--- src/rtl/alu_hazard_ctrl_pkg.sv ---
// ---------------------------------------------------------------------------
// alu_hazard_ctrl_pkg
//
// Purpose:
//   Shared types and constants for the ALU hazard/forwarding controller.
//
// Contents:
//   REG_ADDR_W   register index width (8 architectural registers)
//   CNT_W        width of the optional performance counters
//   FWD_*        operand mux select encodings
//   slot_t       EX slot contents {valid, wr, load, dst}
//   prod_t       MEM slot contents {valid, wr, dst}
//   slot_match   "this slot produces the register this operand reads"
//
// Optional feature macro: HAZARD_PERF_CNT_EN (uses CNT_W).
// ---------------------------------------------------------------------------
package alu_hazard_ctrl_pkg;

  localparam int REG_ADDR_W = 3;
  localparam int CNT_W      = 16;

  localparam logic [1:0] FWD_REGFILE = 2'd0;
  localparam logic [1:0] FWD_EXMEM   = 2'd1;
  localparam logic [1:0] FWD_MEMWB   = 2'd2;

  typedef struct packed {
    logic                  valid;
    logic                  wr;
    logic                  load;
    logic [REG_ADDR_W-1:0] dst;
  } slot_t;

  // Once an instruction has left EX its result (load data included) comes
  // back through result_buf2, so the load flag is no longer carried.
  typedef struct packed {
    logic                  valid;
    logic                  wr;
    logic [REG_ADDR_W-1:0] dst;
  } prod_t;

  // Register 0 is an ordinary register here, so no zero-index exclusion.
  function automatic logic slot_match(input logic                  valid,
                                      input logic                  wr,
                                      input logic [REG_ADDR_W-1:0] dst,
                                      input logic [REG_ADDR_W-1:0] src,
                                      input logic                  use_src);
    return use_src && valid && wr && (dst == src);
  endfunction

endpackage

--- src/rtl/alu_hazard_ctrl_fwd_select.sv ---
// ---------------------------------------------------------------------------
// alu_fwd_select
//
// Purpose:
//   Purely combinational forwarding decision for one ALU operand. Compares
//   the operand's source register against the producers in the EX and MEM
//   slots and picks the operand mux select the operand will need once it
//   sits in EX.
//
// Ports:
//   src       in   operand register index
//   use_src   in   operand is actually read by the instruction
//   ex_slot   in   current EX slot (becomes MEM when this operand issues)
//   mem_slot  in   current MEM slot (becomes WB when this operand issues)
//   sel       out  FWD_REGFILE / FWD_EXMEM / FWD_MEMWB
//   load_hit  out  operand needs a load that is still in EX (load-use)
// ---------------------------------------------------------------------------
module alu_fwd_select
  import alu_hazard_ctrl_pkg::*;
(
  input  logic [REG_ADDR_W-1:0] src,
  input  logic                  use_src,
  input  slot_t                 ex_slot,
  input  prod_t                 mem_slot,
  output logic [1:0]            sel,
  output logic                  load_hit
);

  logic ex_hit;
  logic mem_hit;

  // The EX producer is younger than the MEM producer, so it is checked
  // first and wins when both write the same register.
  always_comb begin
    ex_hit   = slot_match(ex_slot.valid, ex_slot.wr, ex_slot.dst, src, use_src);
    mem_hit  = slot_match(mem_slot.valid, mem_slot.wr, mem_slot.dst, src, use_src);
    load_hit = ex_hit && ex_slot.load;
    sel      = FWD_REGFILE;
    if (ex_hit) begin
      sel = FWD_EXMEM;
    end else if (mem_hit) begin
      sel = FWD_MEMWB;
    end
  end

endmodule

--- src/rtl/alu_hazard_ctrl.sv ---
// ---------------------------------------------------------------------------
// alu_hazard_ctrl
//
// Purpose:
//   Operand sourcing and issue control for the pipelined ALU stage. Tracks
//   the producers in flight, registers the operand forwarding selects as an
//   instruction issues into EX, and raises a one-cycle stall on load-use.
//
// Ports:
//   clk        in   pipeline clock
//   rst_n      in   asynchronous active-low reset
//   id_valid   in   decode holds a valid instruction
//   id_src1    in   operand-1 register index
//   id_src2    in   operand-2 register index
//   id_use1    in   instruction reads src1
//   id_use2    in   instruction reads src2
//   id_dst     in   destination register index
//   id_wr      in   instruction writes id_dst
//   id_load    in   instruction is a load
//   flush      in   squash decode and the EX slot
//   stall      out  combinational hold of fetch/decode
//   ex_valid   out  EX slot holds a real instruction
//   fwd_sel1   out  operand-1 mux select (registered)
//   fwd_sel2   out  operand-2 mux select (registered)
//   stall_cnt  out  saturating stall-cycle count (HAZARD_PERF_CNT_EN only)
//   fwd_cnt    out  saturating forwarded-issue count (HAZARD_PERF_CNT_EN only)
//
// Optional feature macro: HAZARD_PERF_CNT_EN.
// ---------------------------------------------------------------------------
module alu_hazard_ctrl
  import alu_hazard_ctrl_pkg::*;
(
  input  logic                  clk,
  input  logic                  rst_n,
  input  logic                  id_valid,
  input  logic [REG_ADDR_W-1:0] id_src1,
  input  logic [REG_ADDR_W-1:0] id_src2,
  input  logic                  id_use1,
  input  logic                  id_use2,
  input  logic [REG_ADDR_W-1:0] id_dst,
  input  logic                  id_wr,
  input  logic                  id_load,
  input  logic                  flush,
  output logic                  stall,
  output logic                  ex_valid,
  output logic [1:0]            fwd_sel1,
  output logic [1:0]            fwd_sel2
`ifdef HAZARD_PERF_CNT_EN
  ,
  output logic [CNT_W-1:0]      stall_cnt,
  output logic [CNT_W-1:0]      fwd_cnt
`endif
);

  // The WB slot is not held in flops: an instruction in WB is writing the
  // register file while the consumer reads it, so it never changes a select.
  slot_t      ex_slot;
  prod_t      mem_slot;

  logic [1:0] sel1_next;
  logic [1:0] sel2_next;
  logic       load_hit1;
  logic       load_hit2;
  logic       issue;

  alu_fwd_select u_fwd1 (
    .src      (id_src1),
    .use_src  (id_use1),
    .ex_slot  (ex_slot),
    .mem_slot (mem_slot),
    .sel      (sel1_next),
    .load_hit (load_hit1)
  );

  alu_fwd_select u_fwd2 (
    .src      (id_src2),
    .use_src  (id_use2),
    .ex_slot  (ex_slot),
    .mem_slot (mem_slot),
    .sel      (sel2_next),
    .load_hit (load_hit2)
  );

  // Flush takes priority over the load-use stall: the consumer is being
  // squashed anyway, so there is nothing to wait for.
  always_comb begin
    stall = id_valid && !flush && (load_hit1 || load_hit2);
    issue = id_valid && !stall && !flush;
  end

  // The slots advance every cycle. A stalled or flushed cycle issues a
  // bubble into EX, which also returns both selects to the register file.
  always_ff @(posedge clk or negedge rst_n) begin
    if (!rst_n) begin
      ex_slot  <= '0;
      mem_slot <= '0;
      fwd_sel1 <= FWD_REGFILE;
      fwd_sel2 <= FWD_REGFILE;
    end else begin
      mem_slot.valid <= ex_slot.valid;
      mem_slot.wr    <= ex_slot.wr;
      mem_slot.dst   <= ex_slot.dst;
      if (issue) begin
        ex_slot.valid <= 1'b1;
        ex_slot.wr    <= id_wr;
        ex_slot.load  <= id_load;
        ex_slot.dst   <= id_dst;
        fwd_sel1      <= sel1_next;
        fwd_sel2      <= sel2_next;
      end else begin
        ex_slot       <= '0;
        fwd_sel1      <= FWD_REGFILE;
        fwd_sel2      <= FWD_REGFILE;
      end
    end
  end

  assign ex_valid = ex_slot.valid;

`ifdef HAZARD_PERF_CNT_EN
  logic fwd_event;

  always_comb begin
    fwd_event = issue && ((sel1_next != FWD_REGFILE) || (sel2_next != FWD_REGFILE));
  end

  // Both counters stop at all-ones rather than wrapping so a long run never
  // reports a misleadingly small figure.
  always_ff @(posedge clk or negedge rst_n) begin
    if (!rst_n) begin
      stall_cnt <= '0;
      fwd_cnt   <= '0;
    end else begin
      if (stall && (stall_cnt != {CNT_W{1'b1}})) begin
        stall_cnt <= stall_cnt + 1'b1;
      end
      if (fwd_event && (fwd_cnt != {CNT_W{1'b1}})) begin
        fwd_cnt <= fwd_cnt + 1'b1;
      end
    end
  end
`endif

endmodule

--- config.mk ---
export PLATFORM = asap7
export DESIGN_NAME = alu_hazard_ctrl
export DESIGN_NICKNAME = d
export VERILOG_FILES = /design/src/rtl/alu_hazard_ctrl_pkg.sv /design/src/rtl/alu_hazard_ctrl_fwd_select.sv /design/src/rtl/alu_hazard_ctrl.sv
export SDC_FILE = /design/constraint.sdc
export NUM_CORES = 1
export LEC_CHECK = 0
export ABC_AREA = 1
export BUFFER_PORTS_ARGS = -buffer_cell BUFx2_ASAP7_75t_R
export CORE_ASPECT_RATIO = 0.75
export CORE_MARGIN = 1
export CORE_UTILIZATION = 32
export CORNER = WC
export DETAILED_ROUTE_END_ITERATION = 6
export PLACE_DENSITY = 0.64
export SETUP_SLACK_MARGIN = 15.0
export SLEW_MARGIN = 20
export SYNTH_ARGS = -nofsm -noshare
export SYNTH_HDL_FRONTEND = slang
export SYNTH_SLANG_ARGS = --single-unit
--- constraint.sdc ---
# times in ps, capacitances in fF
create_clock -name clk -period 770 [get_ports clk]
set_input_delay 38.5 -clock clk [delete_from_list [all_inputs] [get_ports clk]]
set_output_delay 38.5 -clock clk [all_outputs]
set_load 1 [all_outputs]
[Word level (Yosys, flattened, before mapping)]
Cells that the tools add are included.
Word-level totals
  word-level logic and storage cells: 41
  register bits after elaboration: 15
Operators by class
  reduce and logical (&&, ||, !) cells: 21
  eq/ne operators: 4
  muxes and demuxes: 7
Operator list (count)
  $logic_and A1 B1 Y1: 18
  $eq A3 B3 Y1: 4
  $mux W2: 6
  $mux W6: 1
  $logic_not A1 Y1: 2
  $logic_or A1 B1 Y1: 1

[Depth between registers and ports, before layout]
Gate-level depths: netlist of the first run.
  depth after elaboration: 10
  gate-level depth with buffers: 7

[Modules after synthesis]
Synthesis of the first run repeated with hierarchy kept, for this count alone.
Second synthesis, totals
  cell total of the unflattened synthesis: 97
  area total of the unflattened synthesis: 14.011 um2
By module, submodules not included
  alu_hazard_ctrl: seq. area each 5.686 um2, cells an instance 57, area an instance 8.908 um2, times used 1
  alu_fwd_select: seq. area each 0.000 um2, cells an instance 20, area an instance 2.552 um2, times used 2

[Worst setup path before layout of the first run]
No wires, ideal clock.
  path kind: register to output
  start: register ex_slot[1] (netlist name)
  end: output port stall
  data arrival time: 294.3 ps
  path slack: 437.2 ps
  buffers on the path: 1
  data required time: 731.5 ps
  cell stages (with the launch flop): 7
  path through: DFFASRHQNx1 > XNOR2x2 > NOR2x1 > NAND2x1 > AOI21x1 > BUFx6f > AND2x4
On the way
  longest elaborated chain between the ends: 5
  elaborated cells between the ends (all ways): 8
Ends and longest elaborated chain
  $eq A3 B3 Y1: line alu_hazard_ctrl_pkg.sv:47  | return use_src && valid && wr && (dst == src);
  $logic_and A1 B1 Y1: line alu_hazard_ctrl_pkg.sv:47
  $logic_and A1 B1 Y1: line alu_hazard_ctrl_fwd_select.sv:37  | load_hit = ex_hit && ex_slot.load;
  $logic_or A1 B1 Y1 (*): line alu_hazard_ctrl.sv:87  | stall = id_valid && !flush && (load_hit1 || load_hit2);
  $logic_and A1 B1 Y1 (*): line alu_hazard_ctrl.sv:87
  end, declared: line alu_hazard_ctrl.sv:44  | output logic stall,
Mark *: on every way between the ends. The rest lies on a longest branch, timed or not.

[Final worst setup path of the first run]
  start: register ex_slot[1] (netlist name)
  end: output port stall
On the way
  longest elaborated chain between the ends: 5
  elaborated cells between the ends (all ways): 8
Ends and longest elaborated chain (line)
  $eq A3 B3 Y1: alu_hazard_ctrl_pkg.sv:47
  $logic_and A1 B1 Y1: alu_hazard_ctrl_pkg.sv:47
  $logic_and A1 B1 Y1: alu_hazard_ctrl_fwd_select.sv:37
  $logic_or A1 B1 Y1 (*): alu_hazard_ctrl.sv:87
  $logic_and A1 B1 Y1 (*): alu_hazard_ctrl.sv:87
Marks and branches as above.

==> summary by stage, run 1 <==
Placed design
The worst setup slack after placement is between 300 and 400 ps. The count of port buffers added during placement is 22. Detailed placement ended at an HPWL of 150 um.

The congestion estimate from routability-driven global placement came to 0.458.

Timing
The share of the clock period used by the worst path after layout is 66.3%. Setup repair after global routing left no endpoint under its margin. The final setup skew is 6.48 ps. The minimum clock period after layout is slightly above 500 ps. Setup total negative slack on the finished layout was measured at 0 ps.

Timing would allow up to 1960 MHz. The number of setup violations in the final report is 0. The number of failing hold endpoints at the final stage is 0. The worst slew margin relative to its limit is 38.1%. The final number of max-transition violations is 0. Across all hold checks on the routed design, the worst slack comes to 21.6 ps. The final critical-path setup slack is 260 ps. The slew at the pin with the worst max-slew slack is 198 ps.

Worst setup path
Among cell families on the critical path, the largest total delay comes from flip-flops. The slowest stage of the critical path belongs to the cell DFFASRHQNx1. Together, buffers and inverters on the worst path number 1. The delay contributed by the slowest stage of the critical path is 110 ps. Of all nets on the critical path, the largest fanout is 10. The kind of critical path is reg -> out. The signal on the critical path passes through XNOR2x2, NOR2x1, NAND2x1, AOI21x1, AND2x4, BUFx2. The data required time of the critical path is approximately 730 ps. For the worst setup path, the data arrival time is 472 ps. STA classifies the critical path endpoint as an output port. The worst setup path is launched from a register.

Floorplan
For this configuration, the core starts out at a cell density of 33.5%. The initialized floorplan defines 19 standard-cell rows. In this run the standard cell core region covers 36.0 sq um. Pin placement for this block handled 23 I/O pins.

From bottom edge to top edge, the die measures 7.32 um. The total die area is 66.5 sq um. The horizontal extent of the die is 9.09 um.

Yosys
Summing the sequential cell areas from Yosys gives 47.1% of the chip area. In this run the mean area of a mapped cell was 0.155 sq um. In this run the cell area of the synthesized design comes to 12.1 sq um. The number of instances in the synthesized netlist is 78. The synthesis-stage register bit count is 15. The count of cell types in the netlist is 13. The number of warning messages in the yosys log is 1.

CTS
The clock buffer count from CTS is 3. The longest clock path from root to sink contains 2 buffers. The number of cells upsized or downsized after cts is 0. The latest clock arrival within the worst-skew pair is 65 ps. The number of buffers inserted by hold repair at cts is 7. The buffer type at the clock tree root is BUFx2. In this run the number of H-tree levels came out at 1.

The number of post-CTS setup repair buffers is 0. The clock sink count is 15. TritonCTS built the clock tree.

After clock tree synthesis, the clock-pin slew on the worst setup and hold paths is between 40 and 50 ps.

GRT
The largest net degree at the start of global routing is 16. The number of global-route vias before repair is 808. Summed over all layers, the global routing overflow is 0. Global routing used under 10% of the available tracks across all layers. The global-route wire length before repair is 316 um.

Pwr
The static leakage power is 139 nW. The peak supply drop is 0.544 mV. Dividing total power by cell area gives a power density of 1760 nW/um^2.

Layout
The area growth from synthesis to layout is 33.1%. The number of diodes added for antenna fixing is 0. The number of filler instances in the final layout is 201. After the last flow step, the layout net total stands at between 100 and 150.

The ratio of cells with drive above 1 in the final layout is 39.5%.

Drt
Summed over all nets, wire length on M3 after detailed routing comes to 88 um. The post-detailed-route via-to-cell ratio is between 4 and 5. The number of nets with antenna violations after routing is 0. The top metal layer carrying routed signals is M5. The post-detailed-routing wire length is 173 um.

Before antenna repair, the detailed router went through 2 iterations. For this block, the initial DRC count from the detailed router was 6. After detailed routing, the M4 layer carries 24 um of wire.

The count of unresolved DRC violations after routing is 0. The sum of routed wire segments on M2 is 53 um. The average wire length per cell after detail routing is 1.07 um. Summing over every cut layer, the via total after detailed routing is slightly above 700.

Worst hold path
In this run the worst hold path is classified as in -> async.

Run status
The run finished with clean final reports.

Run
The tool flagged a number of max-cap violations equal to 0.
==> tightest hold or removal path, delay by kind of cell <==
kind                   cells  cell delay [ps]
buffers and inverters      3              101
==> cell usage after synthesis <==
master / count / area, sq um
INVx1: 16 / 0.700
DFFASRHQNx1: 15 / 5.69
NAND2x1: 10 / 0.875
NOR2x1: 9 / 0.787
NOR3x1: 8 / 1.28
XNOR2x2: 6 / 0.962
XOR2x2: 6 / 0.962
AND2x2: 3 / 0.262
AND2x4: 1 / 0.146
AND4x1: 1 / 0.102
AOI21x1: 1 / 0.117
BUFx6f: 1 / 0.146
TIEHIx1: 1 / 0.0437
==> where the power goes <==
group / total [mW] / internal [mW] / switching (mW)
clock network: 0.00983 / 0.00366 / 0.00616
registers: 0.0121 / 0.0116 / 0.000427
logic: 0.00644 / 0.00339 / 0.00295
total: 0.0283 / 0.0187 / 0.00954
==> cell families after synthesis <==
family,synth area share [%]
other,0.362
buffers and inverters,7.00
XOR/XNOR,15.9
AND/OR/NAND/NOR,28.6
AO/OA/AOI/OAI,0.966
flip-flops,47.1
==> routing by layer <==
metal  up-vias  global-route usage, %
M1         303                      -
M5           0                   1.03
M4          12                   3.09
M2         359                   6.58
M7           -                      0
M6           0                      0
M3          35                   8.62
==> worst paths after layout <==
kind / from / cells after the start / slack, ps / endpoint
setup reg to reg: ex_slot[1] / 5 / 395 / fwd_sel2[0]
max in group asynchronous: rst_n / 3 / 715 / fwd_sel1[0]
min in group clk: id_dst[1] / 4 / 24 / ex_slot[1]
hold reg to reg: ex_slot[4] / 1 / 76 / mem_slot[3]
setup / recovery: ex_slot[1] / 6 / 260 / stall
hold / removal: rst_n / 3 / 22 / ex_slot[0]
==> per-stage QoR <==
stage	total power, mW	std cells	area [sq um]	utilization (%)
floorplan	0.0164	92	12.7	-
global placement	0.0184	151	15.3	42.3
CTS	0.0285	162	16.1	44.6
finish	0.0283	162	16.1	44.6
global route	0.0295	162	16.1	44.6
detailed placement	0.0184	151	15.3	42.3
==> flip-flops by register name, summed over array words and instances, names as in the netlist <==
signal,count
ex_slot,5
ex_valid,1
fwd_sel1,2
fwd_sel2,2
mem_slot,5
==> placed cells by master, fill, tap and decap left out <==
cell type,synthesis,final
BUFx2,0,32
NAND2x1,10,10
INVx1,16,16
AOI21x1,1,1
AND4x1,1,1
TIEHIx1,1,15
AND2x4,1,1
NOR3x1,8,8
XOR2x2,6,6
DFFASRHQNx1,15,15
NOR2x1,9,9
INVx4,0,1
AND2x2,3,3
XNOR2x2,6,6
==> final cells by class <==
type,count,area (sq um),area share (%)
clock buffers,3,0.219,1.36
clock inverters,1,0.0875,0.544
inverters,16,0.700,4.36
multi-input cells,45,5.50,34.2
flip-flops and latches,15,5.69,35.4
well taps,38,1.11,6.90
tie cells,15,0.656,4.08
repair buffers,29,2.11,13.2
Note: power is estimated with default switching activity, not from simulation.
==> run 2: changes to the inputs <==
- clock period: 770 -> 520 ps (I/O delays scaled with it)
==> run 2 against run 1 <==
Net effect:
- worst hold slack worse by 15 ps
- first-iteration DRC count unchanged
- global-route usage down 0.21 points
- utilization up 0.20 points
- final cell count up 0.62%
- critical endpoint unchanged
- largest cell class unchanged
- largest power group unchanged
- highest routed layer unchanged
==> summary by stage, run 2 (synthesis results as in run 1) <==
Placed design
The final RePlAce weighted congestion is 0.458 (-0.17%). The count of port buffers added during placement is 22 (unchanged). The post-detailed-placement cell area is 15.3 sq um (+0.48%). The cell count after placement is 152 (+0.66%). The half-perimeter wire length after placement is 152 um (+1.3%).

Worst setup path
The critical path is of the reg -> out type. The data required time of the critical path was 494 ps (-238 ps). The endpoint of the most critical register-to-register path is ex_slot[3]. Walking the worst path, the cells encountered are XNOR2x2, NOR2x1, NAND2x1, AOI21x1, AND2x4, BUFx2.

The number of cells on the worst reg-to-reg path was 6 (+1). The delay contributed by the slowest stage of the critical path is 111 ps (about the same). The register-to-register path setup slack is 131 ps (-264 ps). The largest fanout on the critical path came to 5 (-5). The startpoint class of the critical path is a register. The data arrival time at the worst-slack endpoint came to 415 ps (-57 ps). The startpoint of the lowest-slack register-to-register path is ex_slot[1].

The highest-delay cell along the critical path is DFFASRHQNx1. The worst setup path is captured at an output port.

Pwr
The peak supply drop is 0.652 mV (+20%). The power density over the cells came to 2610 nW/um^2 (+48%). The static leakage power is 141 nW (+1.6%). The total power draw is 0.0421 mW (+49%).

Timing
The routed design could run at a clock period as short as 441 ps. The number of failing hold endpoints at the final stage is 0 (unchanged). Static timing analysis puts the maximum clock frequency at 2270 MHz.

The final number of max-transition violations is 0 (unchanged). The worst path uses 84.9% of the clock period. The number of setup violations in the final report came to 0 (unchanged). The post-route worst hold slack is 6.82 ps (-14.8 ps). Setup repair after global routing left no endpoint under its margin.

The worst slew margin relative to its limit is 46.1% (+8.1 points). The total negative slack is 0 ps (unchanged). The final setup skew was 6.01 ps (-0.473 ps). The slew at the pin with the worst max-slew slack came to 172 ps (-25.8 ps).

Drt
The average wire length per cell after detail routing is 1.07 um (+0.54%). The detailed-routing iteration count for the pre-antenna-repair pass came to 2 (unchanged). The initial DRC count was 6 (unchanged).

The number of nets with antenna violations after routing is 0 (unchanged). The post-detailed-route via-to-cell ratio is 4.43 (+1.2%). The vias after detailed routing came to 722 (+1.8%). The count of unresolved DRC violations after routing is 0 (unchanged). The post-detailed-routing wire length is 175 um (+1.2%).

CTS
The clock input transition at the sequential cells of the worst setup and hold paths is 46 ps (about the same). The buffer type at the clock tree root is BUFx2. The number of cells upsized or downsized after cts came to 0 (unchanged). The latest clock arrival within the worst-skew pair is 66 ps (about the same). The number of post-CTS setup repair buffers is 0 (unchanged). The clock sink count is 15 (unchanged).

The maximum count of clock buffers along a single path was 2 (unchanged). The clock tree from TritonCTS is done. The number of levels in the clock H-tree came to 1 (unchanged). The clock buffer count from CTS came to 3 (unchanged).

GRT
The total routing resource utilization after global routing is 3.75% (-0.21 points). The sum of overflow across all layers after global routing came to 0 (unchanged). The global-route wire length before repair is 293 um (-7.3%).

The number of global-route vias before repair is 754 (-6.7%). The largest net degree at the start of global routing is 16 (unchanged).

Floorplan
The number of placement rows came to 19 (unchanged). The total die area came to 66.5 sq um (unchanged). The core box area was 36.0 sq um (unchanged).

The horizontal extent of the die was 9.09 um (unchanged). The number of primary I/O pins is 23 (unchanged). The initial core utilization is 33.5% (unchanged). The height of the die is 7.32 um (unchanged).

Layout
The sequential cell area came to 5.69 sq um (unchanged). The layout overhead on the synthesized area is 33.7%. The post-layout net count is 143 (+0.70%). The number of filler instances in the final layout is 184 (-8.5%). The post-layout instance count excluding filler cells is 163 (+0.62%). Leaving out fill and tap cells, the most frequent cell in the layout is BUFx2. The total area of multi-input combinational cells is 5.50 sq um (unchanged). The number of diodes added for antenna fixing was 0 (unchanged). The ratio of cells with drive above 1 in the final layout is 40.0% (+0.48 points).

The largest registers in the layout are ex_slot x5, mem_slot x5. In the layout the commonest cells are BUFx2 (33), INVx1 (16), DFFASRHQNx1 (15), TIEHIx1 (15), NAND2x1 (10). The post-layout instance area is 16.1 sq um (+0.45%).

Run status
The flow ran to the end, and the final reports show no timing, DRC or antenna violations.

Worst hold path
The worst min-delay path category is in -> async.

Run
The max-capacitance violation count is 0 (unchanged).
## run 2: cell count changes in the layout (fill, tap and decap cells not counted), sizes merged
cell	previous run	this run
BUF	32	33
## run 2: report_power, final
| part | internal [mW] | leakage [nW] | switching (mW) |
|---|---|---|---|
| clock network | 0.00542 | 4.24 | 0.00934 |
| logic | 0.00502 | 108 | 0.00436 |
| registers | 0.0172 | 29.3 | 0.000637 |
## run 2: area by class of cell
class	instances	area share, %
sequential	15	35.2
multi-input combinational	45	34.1
timing repair buffer	30	13.6
tap	38	6.87
inverter	16	4.34
tie	15	4.07
clock buffer	3	1.36
clock inverter	1	0.542
## run 2: worst max path at each step
stage	cells past startpoint	end	from
2_1_floorplan	6	stall	ex_slot[1]
3_3_place_gp	6	ex_slot[2]	ex_slot[1]
3_5_place_dp	6	ex_slot[2]	ex_slot[1]
4_1_cts	6	stall	ex_slot[1]
5_1_grt	6	stall	ex_slot[1]
6_report	6	stall	ex_slot[1]
## run 2: metrics by stage
stage               util [%]  worst slack, ps
detailed placement      42.6              135
floorplan                  -              200
finish                  44.8             78.7
global route            44.8             60.4
CTS                     44.8             75.4
global placement        42.6              138
## run 2: worst max-delay path, delay by kind of cell (launching register included)
family / cells / cell delay [ps]
DFF: 1 / 111
xor gates and xnor gates: 1 / 64
buffers and inverters: 1 / 27
AOI/OAI and AO/OA: 1 / 52
and+or+nand+nor: 3 / 94
## run 2: repair_timing
action | CTS | global route
hold buffers | 7 | 0
endpoints found under the hold margin | 20 | 0
endpoints found under the setup margin | 0 | 0
## run 2: routing by layer
metal / share of wire (%) / global-route usage (%) / vias to the layer above / wire, um
M1: - / - / 305 / -
M2: 35 / 6.89 / 367 / 61
M3: 47 / 7.21 / 38 / 82
M4: 13 / 2.90 / 12 / 22
M5: 4.6 / 1.51 / 0 / 8
M6: 0 / 0 / 0 / 0
M7: 0 / 0 / - / 0
==> run 3: changes to the inputs <==
- clock period: 520 -> 410 ps (I/O delays scaled with it)
==> run 3 against run 2 <==
Net effect:
- clock power increased by 22%
- wire length up 5.1%
- via count increased by 4.3%
- clock skew shrank 0.70 ps
- worst hold slack got worse by 3.7 ps
- first-iteration DRC count grew 17%
- sequential power up 28%
- largest cell class unchanged
- largest power group unchanged
==> summary by stage, run 3 (synthesis results as in run 1) <==
Worst setup path
The highest-delay cell along the critical path is DFFASRHQNx1. The data arrival time at the worst-slack endpoint was 371 ps (-44 ps). The dominant delay contributor by cell family on the critical path is flip-flops.

The nature of the critical path endpoint is an output port. The worst setup path is launched from a register. The worst setup path startpoint is ex_slot[2]. The count of buffer and inverter cells on the critical path is 1 (unchanged). The data required time of the critical path was 390 ps (-104 ps). Traced cell by cell, the critical path runs through XNOR2x2, NOR2x1, NAND2x1, AOI21x1, AND2x4, BUFx6f. The largest fanout on the critical path is 3 (-2).

The kind of critical path is reg -> out. In this run the critical register-to-register path is launched from ex_slot[2]. The delay contributed by the slowest stage of the critical path is 117 ps (+6 ps).

Timing
The number of failing hold endpoints at the final stage is 0 (unchanged). The worst slew margin relative to its limit is 47.1% (+0.94 points). The post-route worst hold slack is 3.17 ps (-3.65 ps). The number of setup violations in the final report was 0 (unchanged). In the finished design, the share of the clock period the worst path needs comes to 95.5%.

The final setup skew came to 5.31 ps (-0.703 ps). Setup repair after global routing could not meet its margin everywhere. Timing would allow up to 2550 MHz. The final critical-path setup slack is 18.6 ps (-60.1 ps). The final number of max-transition violations is 0 (unchanged). The slew at the pin with the worst max-slew slack is 169 ps (-3.00 ps). Subtracting the final worst setup slack from the clock period gives 391 ps. The total negative slack came to 0 ps (unchanged).

Drt
The vias after detailed routing is 753 (+4.3%). The count of unresolved DRC violations after routing was 0 (unchanged). The average wire length per cell after detail routing is 1.10 um (+2.6%). The post-detailed-routing wire length is 184 um (+5.1%).

The post-detailed-route via-to-cell ratio came to 4.51 (+1.8%). The number of nets with antenna violations after routing is 0 (unchanged). The detailed-routing iteration count for the pre-antenna-repair pass is 2 (unchanged).

The initial DRC count is 7 (+1).

Placed design
The count of port buffers added during placement was 22 (unchanged). The post-detailed-placement cell area came to 15.4 sq um (+0.48%). The worst setup slack after placement is 43.1 ps (-92.2 ps). The half-perimeter wire length after placement is 158 um (+3.8%). The final RePlAce weighted congestion was 0.458 (about the same).

CTS
The clock sink count came to 15 (unchanged). The clock tree from TritonCTS is done. The buffer type at the clock tree root is BUFx2. The clock input transition at the sequential cells of the worst setup and hold paths is 42 ps (-5 ps).

The maximum count of clock buffers along a single path came to 2 (unchanged). The clock buffer count from CTS was 3 (unchanged). The number of levels in the clock H-tree came to 1 (unchanged). The latest clock arrival within the worst-skew pair is 62 ps (-3 ps).

Layout
The number of diodes added for antenna fixing is 0 (unchanged). The library cells used most frequently in the layout, excluding fill and tap cells, are BUFx2 (36), INVx1 (16), DFFASRHQNx1 (15), TIEHIx1 (15), NAND2x1 (10). The post-layout instance area is 16.6 sq um (+2.6%). In the final layout, the registers with the most flip-flops are ex_slot x5, mem_slot x5. The ratio of cells with drive above 1 in the final layout came to 41.9% (+1.9 points).

The layout overhead on the synthesized area is 37.2%. The library cell used most frequently in the layout, excluding fill and tap cells, is BUFx2. The post-layout net count is 147 (+2.8%).

Pwr
The share of power burned in combinational logic is 22.9% (+0.4 points). The register share of total power came to 42.9% (+0.5 points). The switching power as a share of total power is 31.6% (-2.5 points). The net switching power figure is 0.0167 mW (+16%). The static leakage power is 157 nW (+11%).

The internal power of the cells is 0.0360 mW (+30%). The power share of the clock group is 34.2% (-0.9 points). The total power draw is 0.0528 mW (+25%). The power density over the cells is 3190 nW/um^2 (+22%). The peak supply drop is 0.947 mV (+45%).

Floorplan
The total die area came to 66.5 sq um (unchanged). The initial core utilization was 33.5% (unchanged). The number of placement rows came to 19 (unchanged). The number of primary I/O pins is 23 (unchanged).

The height of the die came to 7.32 um (unchanged). The horizontal extent of the die came to 9.09 um (unchanged). The core box area is 36.0 sq um (unchanged).

Run status
The run finished with clean final reports.

Run
The max-capacitance violation count is 0 (unchanged).

GRT
The total routing resource utilization after global routing came to 3.95% (+0.21 points). The number of global-route vias before repair is 788 (+4.5%). The sum of overflow across all layers after global routing came to 0 (unchanged). The global-route wire length before repair was 315 um (+7.5%).

The largest net degree at the start of global routing was 16 (unchanged).

Worst hold path
The min-delay analysis places its worst path in the category in -> async.
run 3: cell types whose count changed in the layout (fill, tap and decap cells not counted), sizes merged:
cell and change:
BUF +5, INV -1
run 3: per-stage QoR:
step                      cells  util, %
after global routing        167     46.0
final                       167     46.0
after global placement      152     42.8
after CTS                   166     45.6
after floorplan              92        -
after detailed placement    152     42.8
run 3: layout make-up:
cell class,count,area (sq um)
Clock buffer,4,0.292
Fill cell,189,19.4
Inverter,16,0.700
Multi-Input combinational cell,45,5.50
Sequential cell,15,5.69
Tap cell,38,1.11
Tie cell,15,0.656
Timing Repair Buffer,34,2.62
run 3: per-layer routing:
layer,part of all wire [%],wire length [um],GRT usage [%]
M6,0,0,0
M7,0,0,0
M4,12,22,2.71
M3,48,88,8.17
M2,35,64,7.11
M5,4.9,9,1.44
run 3: what timing repair did:
action                     in CTS  in global routing
setup endpoints to repair       1                  3
setup buffers                   3                  1
pin swaps                       2                  5
hold buffers                    7                  0
hold endpoints to repair       20                  0
gates resized for setup         0                  2
run 3: worst paths after layout:
kind | endpoint | slack (ps) | cells after the start
min in group clk | ex_slot[1] | 8 | 4
min reg2reg | mem_slot[3] | 77 | 1
max reg2reg | ex_slot[3] | 24 | 7
max | stall | 19 | 6
min | mem_slot[2] | 3 | 3
max in group asynchronous | mem_slot[4] | 372 | 3
run 3: power groups by stage:
stage          Combinational [mW]  Sequential (mW)  Clock [mW]
4_1_cts                    0.0122           0.0227      0.0184
5_1_grt                    0.0128           0.0227      0.0197
2_1_floorplan             0.00753           0.0232           0
3_5_place_dp               0.0112           0.0233           0
6_report                   0.0121           0.0227      0.0180
3_3_place_gp               0.0111           0.0233           0
run 3: worst min-delay path: stages:
cell and delay (ps):
BUFx2 19, BUFx2 23, BUFx2 55
